--- src/rtl/wb_write_queue.sv ---
// wb_write_queue: in-order writeback queue feeding the register-file write port.
// Results from the load unit (higher priority) and the ALU are accepted one
// per cycle into a circular FIFO, then drained one per cycle into a registered
// write port (writeEnable/wRegNum/wDataIn). Writes to x0 are dropped at entry.
// Optional feature macro: WB_BYPASS_EN builds the combinational bypass search
// so decode read ports can see results that are still queued or in the output
// register. Without it the bypass outputs are tied to zero.
module wb_write_queue #(
    parameter int DEPTH = 4,
    parameter int XLEN  = 32
) (
    input  logic                     clk,
    input  logic                     reset,
    input  logic                     chip_en,
    input  logic                     flush,
    input  logic                     alu_valid,
    output logic                     alu_ready,
    input  logic [4:0]               alu_rd,
    input  logic [XLEN-1:0]          alu_data,
    input  logic                     ld_valid,
    output logic                     ld_ready,
    input  logic [4:0]               ld_rd,
    input  logic [XLEN-1:0]          ld_data,
    output logic                     writeEnable,
    output logic [4:0]               wRegNum,
    output logic [XLEN-1:0]          wDataIn,
    input  logic [4:0]               regNum0,
    input  logic [4:0]               regNum1,
    output logic                     byp0_hit,
    output logic [XLEN-1:0]          byp0_data,
    output logic                     byp1_hit,
    output logic [XLEN-1:0]          byp1_data,
    output logic [$clog2(DEPTH):0]   occupancy
);

    localparam int AW = $clog2(DEPTH);
    localparam logic [AW:0]   FULL_COUNT = (AW+1)'(DEPTH);
    localparam logic [AW-1:0] PTR_ONE    = AW'(1'b1);
    localparam logic [AW:0]   CNT_ONE    = (AW+1)'(1'b1);

    // Queue storage and bookkeeping
    logic [4:0]      rd_mem_r   [DEPTH];
    logic [XLEN-1:0] data_mem_r [DEPTH];
    logic [AW-1:0]   head_r;
    logic [AW-1:0]   tail_r;
    logic [AW:0]     occ_r;

    // Output (register-file write) stage
    logic            we_r;
    logic [4:0]      wreg_r;
    logic [XLEN-1:0] wdata_r;

    // Handshake / control decode
    logic            full_s;
    logic            empty_s;
    logic            accept_ready_s;
    logic            take_ld_s;
    logic            take_alu_s;
    logic            push_s;
    logic [4:0]      push_rd_s;
    logic [XLEN-1:0] push_data_s;
    logic            pop_s;

    // Readiness depends only on the registered count, never on a same-cycle pop.
    assign full_s         = (occ_r == FULL_COUNT);
    assign empty_s        = (occ_r == {(AW+1){1'b0}});
    assign accept_ready_s = chip_en & ~full_s & ~flush;
    assign ld_ready       = accept_ready_s;
    assign alu_ready      = accept_ready_s & ~ld_valid;
    assign take_ld_s      = ld_valid & accept_ready_s;
    assign take_alu_s     = alu_valid & accept_ready_s & ~ld_valid;
    assign pop_s          = chip_en & ~empty_s & ~flush;

    assign occupancy   = occ_r;
    assign writeEnable = we_r;
    assign wRegNum     = wreg_r;
    assign wDataIn     = wdata_r;

    // Select the accepted source; an x0 destination completes the handshake but enqueues nothing.
    always_comb begin
        push_s      = 1'b0;
        push_rd_s   = 5'd0;
        push_data_s = {XLEN{1'b0}};
        if (take_ld_s) begin
            push_s      = (ld_rd != 5'd0);
            push_rd_s   = ld_rd;
            push_data_s = ld_data;
        end else if (take_alu_s) begin
            push_s      = (alu_rd != 5'd0);
            push_rd_s   = alu_rd;
            push_data_s = alu_data;
        end else begin
            push_s      = 1'b0;
            push_rd_s   = 5'd0;
            push_data_s = {XLEN{1'b0}};
        end
    end

    // Queue entry storage: written at the tail on every non-x0 accept.
    always_ff @(posedge clk or negedge reset) begin
        if (!reset) begin
            for (int i = 0; i < DEPTH; i++) begin
                rd_mem_r[i]   <= 5'd0;
                data_mem_r[i] <= {XLEN{1'b0}};
            end
        end else if (push_s) begin
            rd_mem_r[tail_r]   <= push_rd_s;
            data_mem_r[tail_r] <= push_data_s;
        end
    end

    // Head/tail pointers and occupancy counter; flush empties the queue.
    always_ff @(posedge clk or negedge reset) begin
        if (!reset) begin
            head_r <= {AW{1'b0}};
            tail_r <= {AW{1'b0}};
            occ_r  <= {(AW+1){1'b0}};
        end else if (flush) begin
            head_r <= {AW{1'b0}};
            tail_r <= {AW{1'b0}};
            occ_r  <= {(AW+1){1'b0}};
        end else begin
            if (push_s) begin
                tail_r <= tail_r + PTR_ONE;
            end
            if (pop_s) begin
                head_r <= head_r + PTR_ONE;
            end
            case ({push_s, pop_s})
                2'b10:   occ_r <= occ_r + CNT_ONE;
                2'b01:   occ_r <= occ_r - CNT_ONE;
                default: occ_r <= occ_r;
            endcase
        end
    end

    // Output register: load the head on a pop, otherwise drop enable and hold address/data.
    always_ff @(posedge clk or negedge reset) begin
        if (!reset) begin
            we_r    <= 1'b0;
            wreg_r  <= 5'd0;
            wdata_r <= {XLEN{1'b0}};
        end else begin
            we_r <= pop_s;
            if (pop_s) begin
                wreg_r  <= rd_mem_r[head_r];
                wdata_r <= data_mem_r[head_r];
            end else begin
                wreg_r  <= wreg_r;
                wdata_r <= wdata_r;
            end
        end
    end

`ifdef WB_BYPASS_EN
    logic [XLEN:0] byp0_s;
    logic [XLEN:0] byp1_s;

    // Returns {hit, data}. Candidates are visited oldest first (output register,
    // then head..tail) so the youngest matching entry is the one left standing.
    function automatic logic [XLEN:0] byp_lookup(input logic [4:0] probe);
        logic            hit;
        logic [XLEN-1:0] data;
        logic [AW-1:0]   idx;
        hit  = 1'b0;
        data = {XLEN{1'b0}};
        idx  = head_r;
        if (probe != 5'd0) begin
            if (we_r && (wreg_r == probe)) begin
                hit  = 1'b1;
                data = wdata_r;
            end else begin
                hit  = 1'b0;
            end
            for (int i = 0; i < DEPTH; i++) begin
                idx = head_r + AW'(i);
                if (((AW+1)'(i) < occ_r) && (rd_mem_r[idx] == probe)) begin
                    hit  = 1'b1;
                    data = data_mem_r[idx];
                end else begin
                    hit  = hit;
                end
            end
        end else begin
            hit  = 1'b0;
            data = {XLEN{1'b0}};
        end
        return {hit, data};
    endfunction

    // Combinational bypass search for both read-port probes.
    always_comb begin
        byp0_s = byp_lookup(regNum0);
        byp1_s = byp_lookup(regNum1);
    end

    assign byp0_hit  = byp0_s[XLEN];
    assign byp0_data = byp0_s[XLEN-1:0];
    assign byp1_hit  = byp1_s[XLEN];
    assign byp1_data = byp1_s[XLEN-1:0];
`else
    // Bypass not built: decode must stall on pending writes.
    logic unused_probe_s;
    assign unused_probe_s = ^{regNum0, regNum1};
    assign byp0_hit  = 1'b0;
    assign byp0_data = {XLEN{1'b0}};
    assign byp1_hit  = 1'b0;
    assign byp1_data = {XLEN{1'b0}};
`endif

endmodule

--- config.mk ---
export PLATFORM = asap7
export DESIGN_NAME = wb_write_queue
export DESIGN_NICKNAME = d
export VERILOG_FILES = /design/src/rtl/wb_write_queue.sv
export SDC_FILE = /design/constraint.sdc
export NUM_CORES = 1
export LEC_CHECK = 0
export BUFFER_PORTS_ARGS = -buffer_cell BUFx3_ASAP7_75t_R
export CELL_PAD_IN_SITES_DETAIL_PLACEMENT = 0
export CELL_PAD_IN_SITES_GLOBAL_PLACEMENT = 1
export CORE_MARGIN = 1
export CORE_UTILIZATION = 42
export CORNER = WC
export DETAILED_ROUTE_END_ITERATION = 16
export GPL_TIMING_DRIVEN = 0
export PLACE_DENSITY_LB_ADDON = 0.1
export RECOVER_POWER = 25
export SLEW_MARGIN = 25
export SYNTH_ARGS = -nofsm -noshare
export SYNTH_HDL_FRONTEND = slang
export SYNTH_SLANG_ARGS = --single-unit
--- constraint.sdc ---
# times in ps, capacitances in fF
create_clock -name clk -period 380 [get_ports clk]
set_input_delay 95 -clock clk [delete_from_list [all_inputs] [get_ports clk]]
set_output_delay 95 -clock clk [all_outputs]
set_load 2 [all_outputs]
==> run summary, run 1 <==
Finish-stage setup viols: 273
fill cell count: 1945
WP buf/inv: 4
Clock transition at path regs: 26 ps
VDD IR-drop max: 3930 uV
Placed Cells: 1615
first drt pass iteration count: 4
CTS Buf Count: 17
CP Class: reg -> out
largest net degree at the start of global routing: 71
# rows: 70
MaxCap Viol Count: 0
CP peak stage delay: 102 ps
slew margin rel.: -0.581
register area share after synthesis: 0.473
flip-flop and latch count after synthesis: 193
final wirelength: 3.77 mm
M2 WL: 1.50 mm
total vias in the final route: 11.1k
crit path capture: alu_ready
Final Critical Period: 523 ps
Placer Congestion: 0.544
Setup WS post-layout: -143 ps
CTS Sinks: 193
ANT nets after route: 0
number of global-route vias before repair: 10.2k
DRC Markers: 0
wire per inst: 2.22 um
adder-cell share of the synthesized area: 0
period utilization: 1.38
worst-path fanout max: 4
unrepaired setup endpoints after global routing: yes
Final #Nets: 1637
cell count after synthesis: 1093
Leak Pwr: 2730 nW
Worst path depth: 7
first-pass GRT wire length: 5.65 mm
die area: 449 sq um
share of layout cells above drive strength 1: 0.460
maximum buffer depth of the clock tree: 2
final instance area: 204 sq um
DP Area: 185 sq um
Initial Util: 0.428
pwr dens: 8290 nW/um^2
crit path launch type: register
Final Max Tran Viols: 71
largest family of logic cells by synthesized area: compound AO/OA/AOI/OAI gates
fmax: 1.91 GHz
TritonCTS clock tree: done
R2R Setup Slk: -128 ps
prevailing post-synth register cell: DFFASRHQNx1
skew final: 8.10 ps
Syn Area/Cell: 0.141 sq um
routed length on M3: 1.78 mm
GRT Residual Overflow: 0
H-tree lvl count: 4
Fin Hold WS: 11.4 ps
failing checks: max-slew violations, negative setup slack
hold path depth: 3
Synth cell types: 29
pre-CTS setup slack: -90.2 ps
reg2reg path depth: 12
I/O pin cnt: 199
Worst Hold Class: in -> reg
diode count: 0
WL M4: 347 um
hpwl dp: 2.53 mm
Worst-Skew Late Latency: 129 ps
Top Family by Delay on Critical Path: flip-flops
Die Y: 21.2 um
routed vias/inst: 6.54
Least-Margin Pin Slew: 506 ps
Port Buf Inserts: 122
Netlist Area Pre-Place: 155 sq um
die width: 21.2 um
non-filler cells, final: 1700
simple-gate area share of the yosys netlist: 0.160
compound-gate portion of the synthesized area: 0.244
crit path cell chain: AND2x4 -> AO211x2 -> INVx3 -> BUFx6f -> BUFx12f -> AND2x4 -> BUFx6f
Core Region: 361 sq um
WP data required: 285 ps
Final Hold Vio Count: 0
Reg2Reg Launch Point: occupancy[0]
asr flop ratio synth: 1.00
slowest CP cell: DFFASRHQNx1
CP arrival: 428 ps
Worst setup EP type: output port
Reg-to-Reg End: data_mem_r[124]
1st-iter DRT viols: 204
status: finished, violations left
root buffer cell: BUFx4
gr usage total: 0.101
crit path launch: occupancy[0]
P&R area growth vs syn: 32.1%
xor/xnor cell area share of the yosys netlist: 0.00208
Synth Warn #: 1
-- synthesized netlist by cell type (2+ instances only) --
| library cell | instances | area share |
|---|---|---|
| NOR2x1 | 112 | 0.063 |
| OAI21x1 | 2 | 0.0015 |
| AND2x2 | 83 | 0.047 |
| BUFx3 | 6 | 0.0034 |
| OR5x1 | 2 | 0.0015 |
| INVx2 | 2 | 0.00075 |
| AND3x1 | 2 | 0.0011 |
| OA211x2 | 78 | 0.059 |
| AO21x1 | 71 | 0.040 |
| DFFASRHQNx1 | 193 | 0.47 |
| OA21x2 | 39 | 0.026 |
| BUFx4f | 3 | 0.0023 |
| BUFx12f | 8 | 0.014 |
| BUFx2 | 114 | 0.054 |
| OR3x1 | 3 | 0.0017 |
| AO211x2 | 2 | 0.0030 |
| NAND2x1 | 77 | 0.044 |
| AOI21x1 | 37 | 0.028 |
| AO22x1 | 37 | 0.031 |
| INVx1 | 121 | 0.034 |
| AO21x2 | 80 | 0.053 |
| BUFx6f | 13 | 0.012 |
| XNOR2x2 | 2 | 0.0021 |
-- cells in the final DEF (no fill, tap or decap), types with 22 or more instances in the layout --
cell type and instances:
OA21x2 39, NOR2x2 54, AOI21x1 37, BUFx6f 28, AND2x2 78, BUFx10 22
AO21x1 71, BUFx2 114, AO22x1 37, NOR2x1 58, TIEHIx1 193, INVx1 120
NAND2x1 57, TIELOx1 66, BUFx3 130, AO21x2 80, OA211x2 78, BUFx12f 47
DFFASRHQNx1 193
-- where the power goes --
part | switching, mW | total [mW] | internal (mW)
combinational | 0.284 | 0.635 | 0.349
sequential | 0.0902 | 0.669 | 0.578
clock | 0.169 | 0.388 | 0.219
total | 0.544 | 1.69 | 1.15
-- routing by layer --
metal  share of wire  vias to the layer above  GRT usage
M1                 -                     4150          -
M2              0.40                     6187      0.240
M3              0.47                      645      0.195
M4             0.092                      128     0.0332
M5             0.035                        2     0.0282
M6                 0                        0          0
M7                 0                        -          0
-- per-stage QoR --
step	setup TNS (ps)	utilization	power, mW
6_report	-24860	0.565	1.69
5_1_grt	-29774	0.565	1.76
4_1_cts	-16203	0.545	1.69
3_5_place_dp	-13146	0.512	1.28
3_3_place_gp	-38082	0.508	1.27
2_1_floorplan	-3923	-	1.11
-- registers in the layout, summed over array words and instances, names as in the netlist --
register,cells
data_mem_r,128
wDataIn,32
rd_mem_r,20
wRegNum,5
occupancy,3
head_r,2
tail_r,2
writeEnable,1
-- what timing repair did --
| action | CTS | global route |
|---|---|---|
| pin swaps | 5 | 11 |
| hold endpoints to repair | 68 | 0 |
| hold buffers | 1 | 0 |
| gates resized for setup | 78 | 131 |
| setup buffers | 28 | 15 |
| setup endpoints to repair | 226 | 235 |
| gates cloned | 10 | 8 |
-- worst min-delay path by stage --
stage / startpoint / endpoint / slack (ps)
2_1_floorplan: reset / data_mem_r[0] / 67
3_3_place_gp: wDataIn[22] / wDataIn[22] / 84
3_5_place_dp: wDataIn[6] / wDataIn[6] / 84
4_1_cts: flush / tail_r[1] / 5
5_1_grt: flush / tail_r[1] / 5
6_report: flush / tail_r[1] / 11
-- area by class of cell --
| cell class | instances | area [sq um] | area share |
|---|---|---|---|
| tie | 259 | 11.3 | 0.0555 |
| multi-input combinational | 631 | 67.4 | 0.330 |
| inverter | 123 | 5.47 | 0.0268 |
| buffer | 139 | 15.5 | 0.0760 |
| clock buffer | 27 | 5.09 | 0.0249 |
| clock inverter | 5 | 0.408 | 0.00200 |
| timing repair buffer | 183 | 21.8 | 0.107 |
| tap | 140 | 4.08 | 0.0200 |
| sequential | 193 | 73.2 | 0.358 |
-- worst register-to-register path, stage by stage, from the launching register on --
cell and delay, ps:
DFFASRHQNx1 96, AND2x4 35, AO211x2 44, INVx3 14, BUFx2 28, BUFx3 26
BUFx6f 25, OA211x2 69, BUFx12f 42, BUFx12f 28, BUFx12f 27, NOR2x1 16
AO21x2 26
-- kinds of logic after synthesis --
family / count (synthesis)
AOI/OAI and AO/OA: 348
and+or+nand+nor: 281
buffers and inverters: 267
DFF: 193
xor gates and xnor gates: 2
other: 2
No activity file was read; power rests on OpenSTA's default activity.
==> inputs of run 2 (changes only) <==
- SETUP_SLACK_MARGIN: unset -> 40.0
==> run 2 against run 1 <==
  * The run still ends with max-slew violations, negative setup slack unresolved
  * Flip-flop and latch count is the same
  * Clock-buffer cell count is 2 higher
  * Setup slack worse by 12 ps
  * Register-to-register slack is essentially flat
  * Critical path type unchanged
==> run summary, run 2 (synthesized netlist as in run 1, its figures left out) <==
Worst setup EP type: output port
CP arrival: 440 ps
final instance area: 209 sq um
DRC Markers: 0
Final Hold Vio Count: 0
1st-iter DRT viols: 205
P&R area growth vs syn: 35.3%
Final Max Tran Viols: 65
Flop pwr share: 0.393
slowest CP cell: DFFASRHQNx1
TNS Setup: -19733 ps
failing checks: max-slew violations, negative setup slack
# rows: 70
switching part of the total power: 0.319
Placer Congestion: 0.544
Setup WS post-layout: -155 ps
fin util: 0.579
cell mode on critical path: BUFx6f
Leak Pwr: 2900 nW
diode count: 0
VDD IR-drop max: 3760 uV
crit path cell chain: BUFx6f -> AND2x4 -> AO211x2 -> INVx3 -> BUFx6f -> BUFx12f -> AND2x4 -> BUFx6f
routed vias/inst: 6.58
I/O pin cnt: 199
root buffer cell: BUFx4
Port Buf Inserts: 122
CP Class: reg -> out
status: finished, violations left
fmax: 1.87 GHz
pwr dens: 8160 nW/um^2
unrepaired setup endpoints after global routing: yes
DP Area: 185 sq um
combinational power share: 0.384
die width: 21.2 um
period utilization: 1.41
share of layout cells above drive strength 1: 0.477
Die Y: 21.2 um
die area: 449 sq um
maximum buffer depth of the clock tree: 2
CTS Buf Count: 17
Clock transition at path regs: 25 ps
GRT Residual Overflow: 0
Final Critical Period: 535 ps
crit path launch type: register
internal cell power: 1.16 mW
max reg flops: 128
CP peak stage delay: 95 ps
fill cell count: 1969
total vias in the final route: 11.3k
Finish-stage setup viols: 258
wire per inst: 2.27 um
pre-CTS setup slack: -90.1 ps
Initial Util: 0.428
Core Region: 361 sq um
switching pwr: 0.545 mW
slew margin rel.: -0.501
Worst-Skew Late Latency: 127 ps
largest net degree at the start of global routing: 65
hpwl dp: 2.56 mm
Biggest register: data_mem_r
most frequent cells in the layout: DFFASRHQNx1, TIEHIx1, BUFx3
number of global-route vias before repair: 10.1k
final wirelength: 3.89 mm
MaxCap Viol Count: 0
Final #Nets: 1655
Least-Margin Pin Slew: 480 ps
H-tree lvl count: 4
WP data required: 285 ps
Clk pwr share: 0.223
worst-path fanout max: 3
skew final: 7.93 ps
gr usage total: 0.101
TritonCTS clock tree: done
first drt pass iteration count: 4
CTS Sinks: 193
Fin Hold WS: 15.0 ps
Worst Hold Class: in -> reg
first-pass GRT wire length: 5.65 mm
ANT nets after route: 0
run 2: per-stage QoR:
step,power (mW),std cells
detailed placement,1.28,1615
finish,1.71,1717
global placement,1.27,1612
CTS,1.66,1669
global route,1.77,1717
floorplan,1.11,1350
run 2: cell type report:
type / count / area [sq um] / area share
Tap cell: 140 / 4.08 / 0.0195
Clock inverter: 2 / 0.146 / 0.000697
Multi-Input combinational cell: 631 / 68.6 / 0.328
Inverter: 123 / 5.51 / 0.0264
Timing Repair Buffer: 196 / 24.1 / 0.115
Buffer: 144 / 16.9 / 0.0808
Sequential cell: 193 / 73.2 / 0.350
Clock buffer: 29 / 5.22 / 0.0250
Tie cell: 259 / 11.3 / 0.0542
run 2: power by group through the flow:
stage                     sequential (mW)  combinational (mW)  clock (mW)
after CTS                           0.665               0.615       0.384
after detailed placement            0.675               0.605           0
after floorplan                     0.664               0.450           0
after global routing                0.679               0.691       0.397
final                               0.671               0.656       0.380
after global placement              0.676               0.598           0
run 2: worst max-delay path: cells and delay by family (launching register included):
kind	cells	cell delay (ps)
AOI/OAI and AO/OA	1	42
buffers and inverters	5	122
DFF	1	95
and+or+nand+nor	2	54
run 2: routing by layer:
metal  vias to the layer above  wire (um)  share of wire  GRT usage
M1                        4185          -              -          -
M7                           -          0              0          0
M2                        6358       1550           0.40      0.242
M6                           0          0              0          0
M4                         117        326          0.084     0.0244
M5                           0        103          0.026     0.0243
M3                         646       1920           0.49      0.203
run 2: worst paths after layout:
kind | depth (start not counted) | slack [ps] | to | startpoint
worst min-delay path | 3 | 15 | tail_r[1] | flush
worst max-delay path | 8 | -155 | alu_ready | occupancy[0]
min in group asynchronous | 3 | 53 | wRegNum[1] | reset
worst min register to register | 1 | 82 | wDataIn[4] | wDataIn[4]
max in group asynchronous | 5 | -44 | data_mem_r[21] | reset
worst max register to register | 12 | -127 | data_mem_r[92] | occupancy[0]
run 2: what timing repair did:
action                                  CTS  global route
hold buffers                              2             0
endpoints found under the hold margin    27             0
endpoints found under the setup margin  235           235
pin swaps                                 3             6
cloned                                    7            19
setup buffers                            14            29
resized for setup                        45           195
==> inputs of run 3 (changes only) <==
- CORE_UTILIZATION: 42 -> 30
- REMOVE_ABC_BUFFERS: unset -> 1
==> run 3 against run 2 <==
  * The run still ends with max-slew violations, negative setup slack unresolved
  * Worst hold slack better by 11 ps
  * Die area is 36% higher
  * Critical path depth up 2
  * Register-to-register slack improved by 23 ps
  * Clock skew up 0.94 ps
  * Flip-flop and latch count is the same
  * Non-clock buffer count increased by 23
  * Global-route usage shrank 1.7 points
  * Via count is 0.65% higher
  * Critical path type is now reg -> reg
==> run summary, run 3 (synthesized netlist as in run 1, its figures left out) <==
skew final: 8.88 ps
share of layout cells above drive strength 1: 0.513
CP arrival: 568 ps
maximum buffer depth of the clock tree: 2
Top Family by Delay on Critical Path: buffers and inverters
hold path depth: 3
CTS Buf Count: 17
hpwl dp: 2.38 mm
total vias in the final route: 11.4k
DRC Markers: 0
cell mode on critical path: BUFx6f
diode count: 0
FF+latch area: 73.2 sq um
MaxCap Viol Count: 0
VDD IR-drop max: 3340 uV
pre-CTS setup slack: -304 ps
final wirelength: 4.16 mm
1st-iter DRT viols: 172
die area: 610 sq um
routed vias/inst: 6.42
non-filler cells, final: 1773
gr usage total: 0.0836
power after layout: 1.99 mW
Final Max Tran Viols: 63
H-tree lvl count: 4
Final Hold Vio Count: 0
worst-path fanout max: 6
Worst path depth: 10
ANT nets after route: 0
Worst setup EP type: register
GRT Residual Overflow: 0
crit path cell chain: AND2x4 -> AO211x2 -> BUFx6f -> BUFx6f -> AO211x2 -> BUFx6f -> BUFx12f -> BUFx12f -> NAND2x2 -> OA21x2
Final Critical Period: 485 ps
number of global-route vias before repair: 10.7k
slew margin rel.: -0.418
Placer Congestion: 0.508
Clock transition at path regs: 21 ps
fmax: 2.06 GHz
Placed Cells: 1557
CP peak stage delay: 102 ps
slowest CP cell: DFFASRHQNx1
failing checks: max-slew violations, negative setup slack
routed length on M3: 1.97 mm
CTS Sinks: 193
max reg flops: 128
Fin Hold WS: 26.4 ps
Finish-stage setup viols: 273
Worst-Skew Late Latency: 119 ps
CP Class: reg -> reg
fill cell count: 2584
TritonCTS clock tree: done
most frequent cells in the layout: DFFASRHQNx1, TIEHIx1, BUFx3
WL M4: 228 um
Die Y: 24.7 um
Core Region: 507 sq um
M2 WL: 1.82 mm
Final #Nets: 1684
Multi-input gate area: 71.6 sq um
Least-Margin Pin Slew: 454 ps
first drt pass iteration count: 4
# rows: 83
pwr dens: 8850 nW/um^2
root buffer cell: BUFx8
Setup WS post-layout: -105 ps
crit path launch type: register
first-pass GRT wire length: 6.20 mm
reg2reg path depth: 10
Worst Hold Class: in -> reg
unrepaired setup endpoints after global routing: yes
Initial Util: 0.305
WP buf/inv: 5
wire per inst: 2.35 um
WP data required: 464 ps
period utilization: 1.28
I/O pin cnt: 199
status: finished, violations left
Biggest register: data_mem_r
P&R area growth vs syn: 45.4%
Port Buf Inserts: 122
die width: 24.7 um
largest net degree at the start of global routing: 68
Leak Pwr: 3290 nW
[run 3: worst reg2reg max path: cells and delay by family, from the launching register on]
family          cells  stage delay [ps]
simple gates        2               69
compound gates      3              125
flops               1              102
buf+inv             5              154
[run 3: through the flow]
step                instance area (sq um)  TNS (ps)  utilization
detailed placement                    178    -37859        0.352
floorplan                             153    -68863            -
global placement                      168   -144438        0.332
finish                                225    -19423        0.443
global route                          225    -23531        0.443
CTS                                   218    -13647        0.429
[run 3: where the power goes]
part           switching, mW  internal, mW
sequential            0.0904         0.580
clock                  0.185         0.318
combinational          0.331         0.482
total                  0.606          1.38
[run 3: repair_timing]
item,in CTS,in global routing
pin swaps,44,26
setup endpoints to repair,235,235
hold buffers,1,1
resized for setup,369,94
cloned,27,2
endpoints found under the hold margin,61,1
setup buffers,121,32
[run 3: area by class of cell]
| class | instances | share of cell area |
|---|---|---|
| tie | 259 | 0.0504 |
| multi-input combinational | 631 | 0.318 |
| clock buffer | 31 | 0.0331 |
| tap | 166 | 0.0215 |
| timing repair buffer | 363 | 0.220 |
| sequential | 193 | 0.326 |
| inverter | 123 | 0.0263 |
| clock inverter | 1 | 0.000324 |
| timing repair inverter | 6 | 0.00422 |
[run 3: worst paths after layout]
| check | from | end | slack, ps |
|---|---|---|---|
| max reg2reg | occupancy[0] | data_mem_r[39] | -105 |
| max | occupancy[0] | data_mem_r[39] | -105 |
| min | flush | tail_r[1] | 26 |
| min in group asynchronous | reset | wDataIn[6] | 122 |
| max in group asynchronous | reset | data_mem_r[56] | -66 |
| min reg2reg | wRegNum[1] | wRegNum[1] | 86 |
[run 3: per-layer routing]
metal  share of wire  global-route usage
M7                 0                   0
M6                 0                   0
M5             0.033              0.0260
M4             0.055              0.0198
M3              0.47               0.163
M2              0.44               0.201
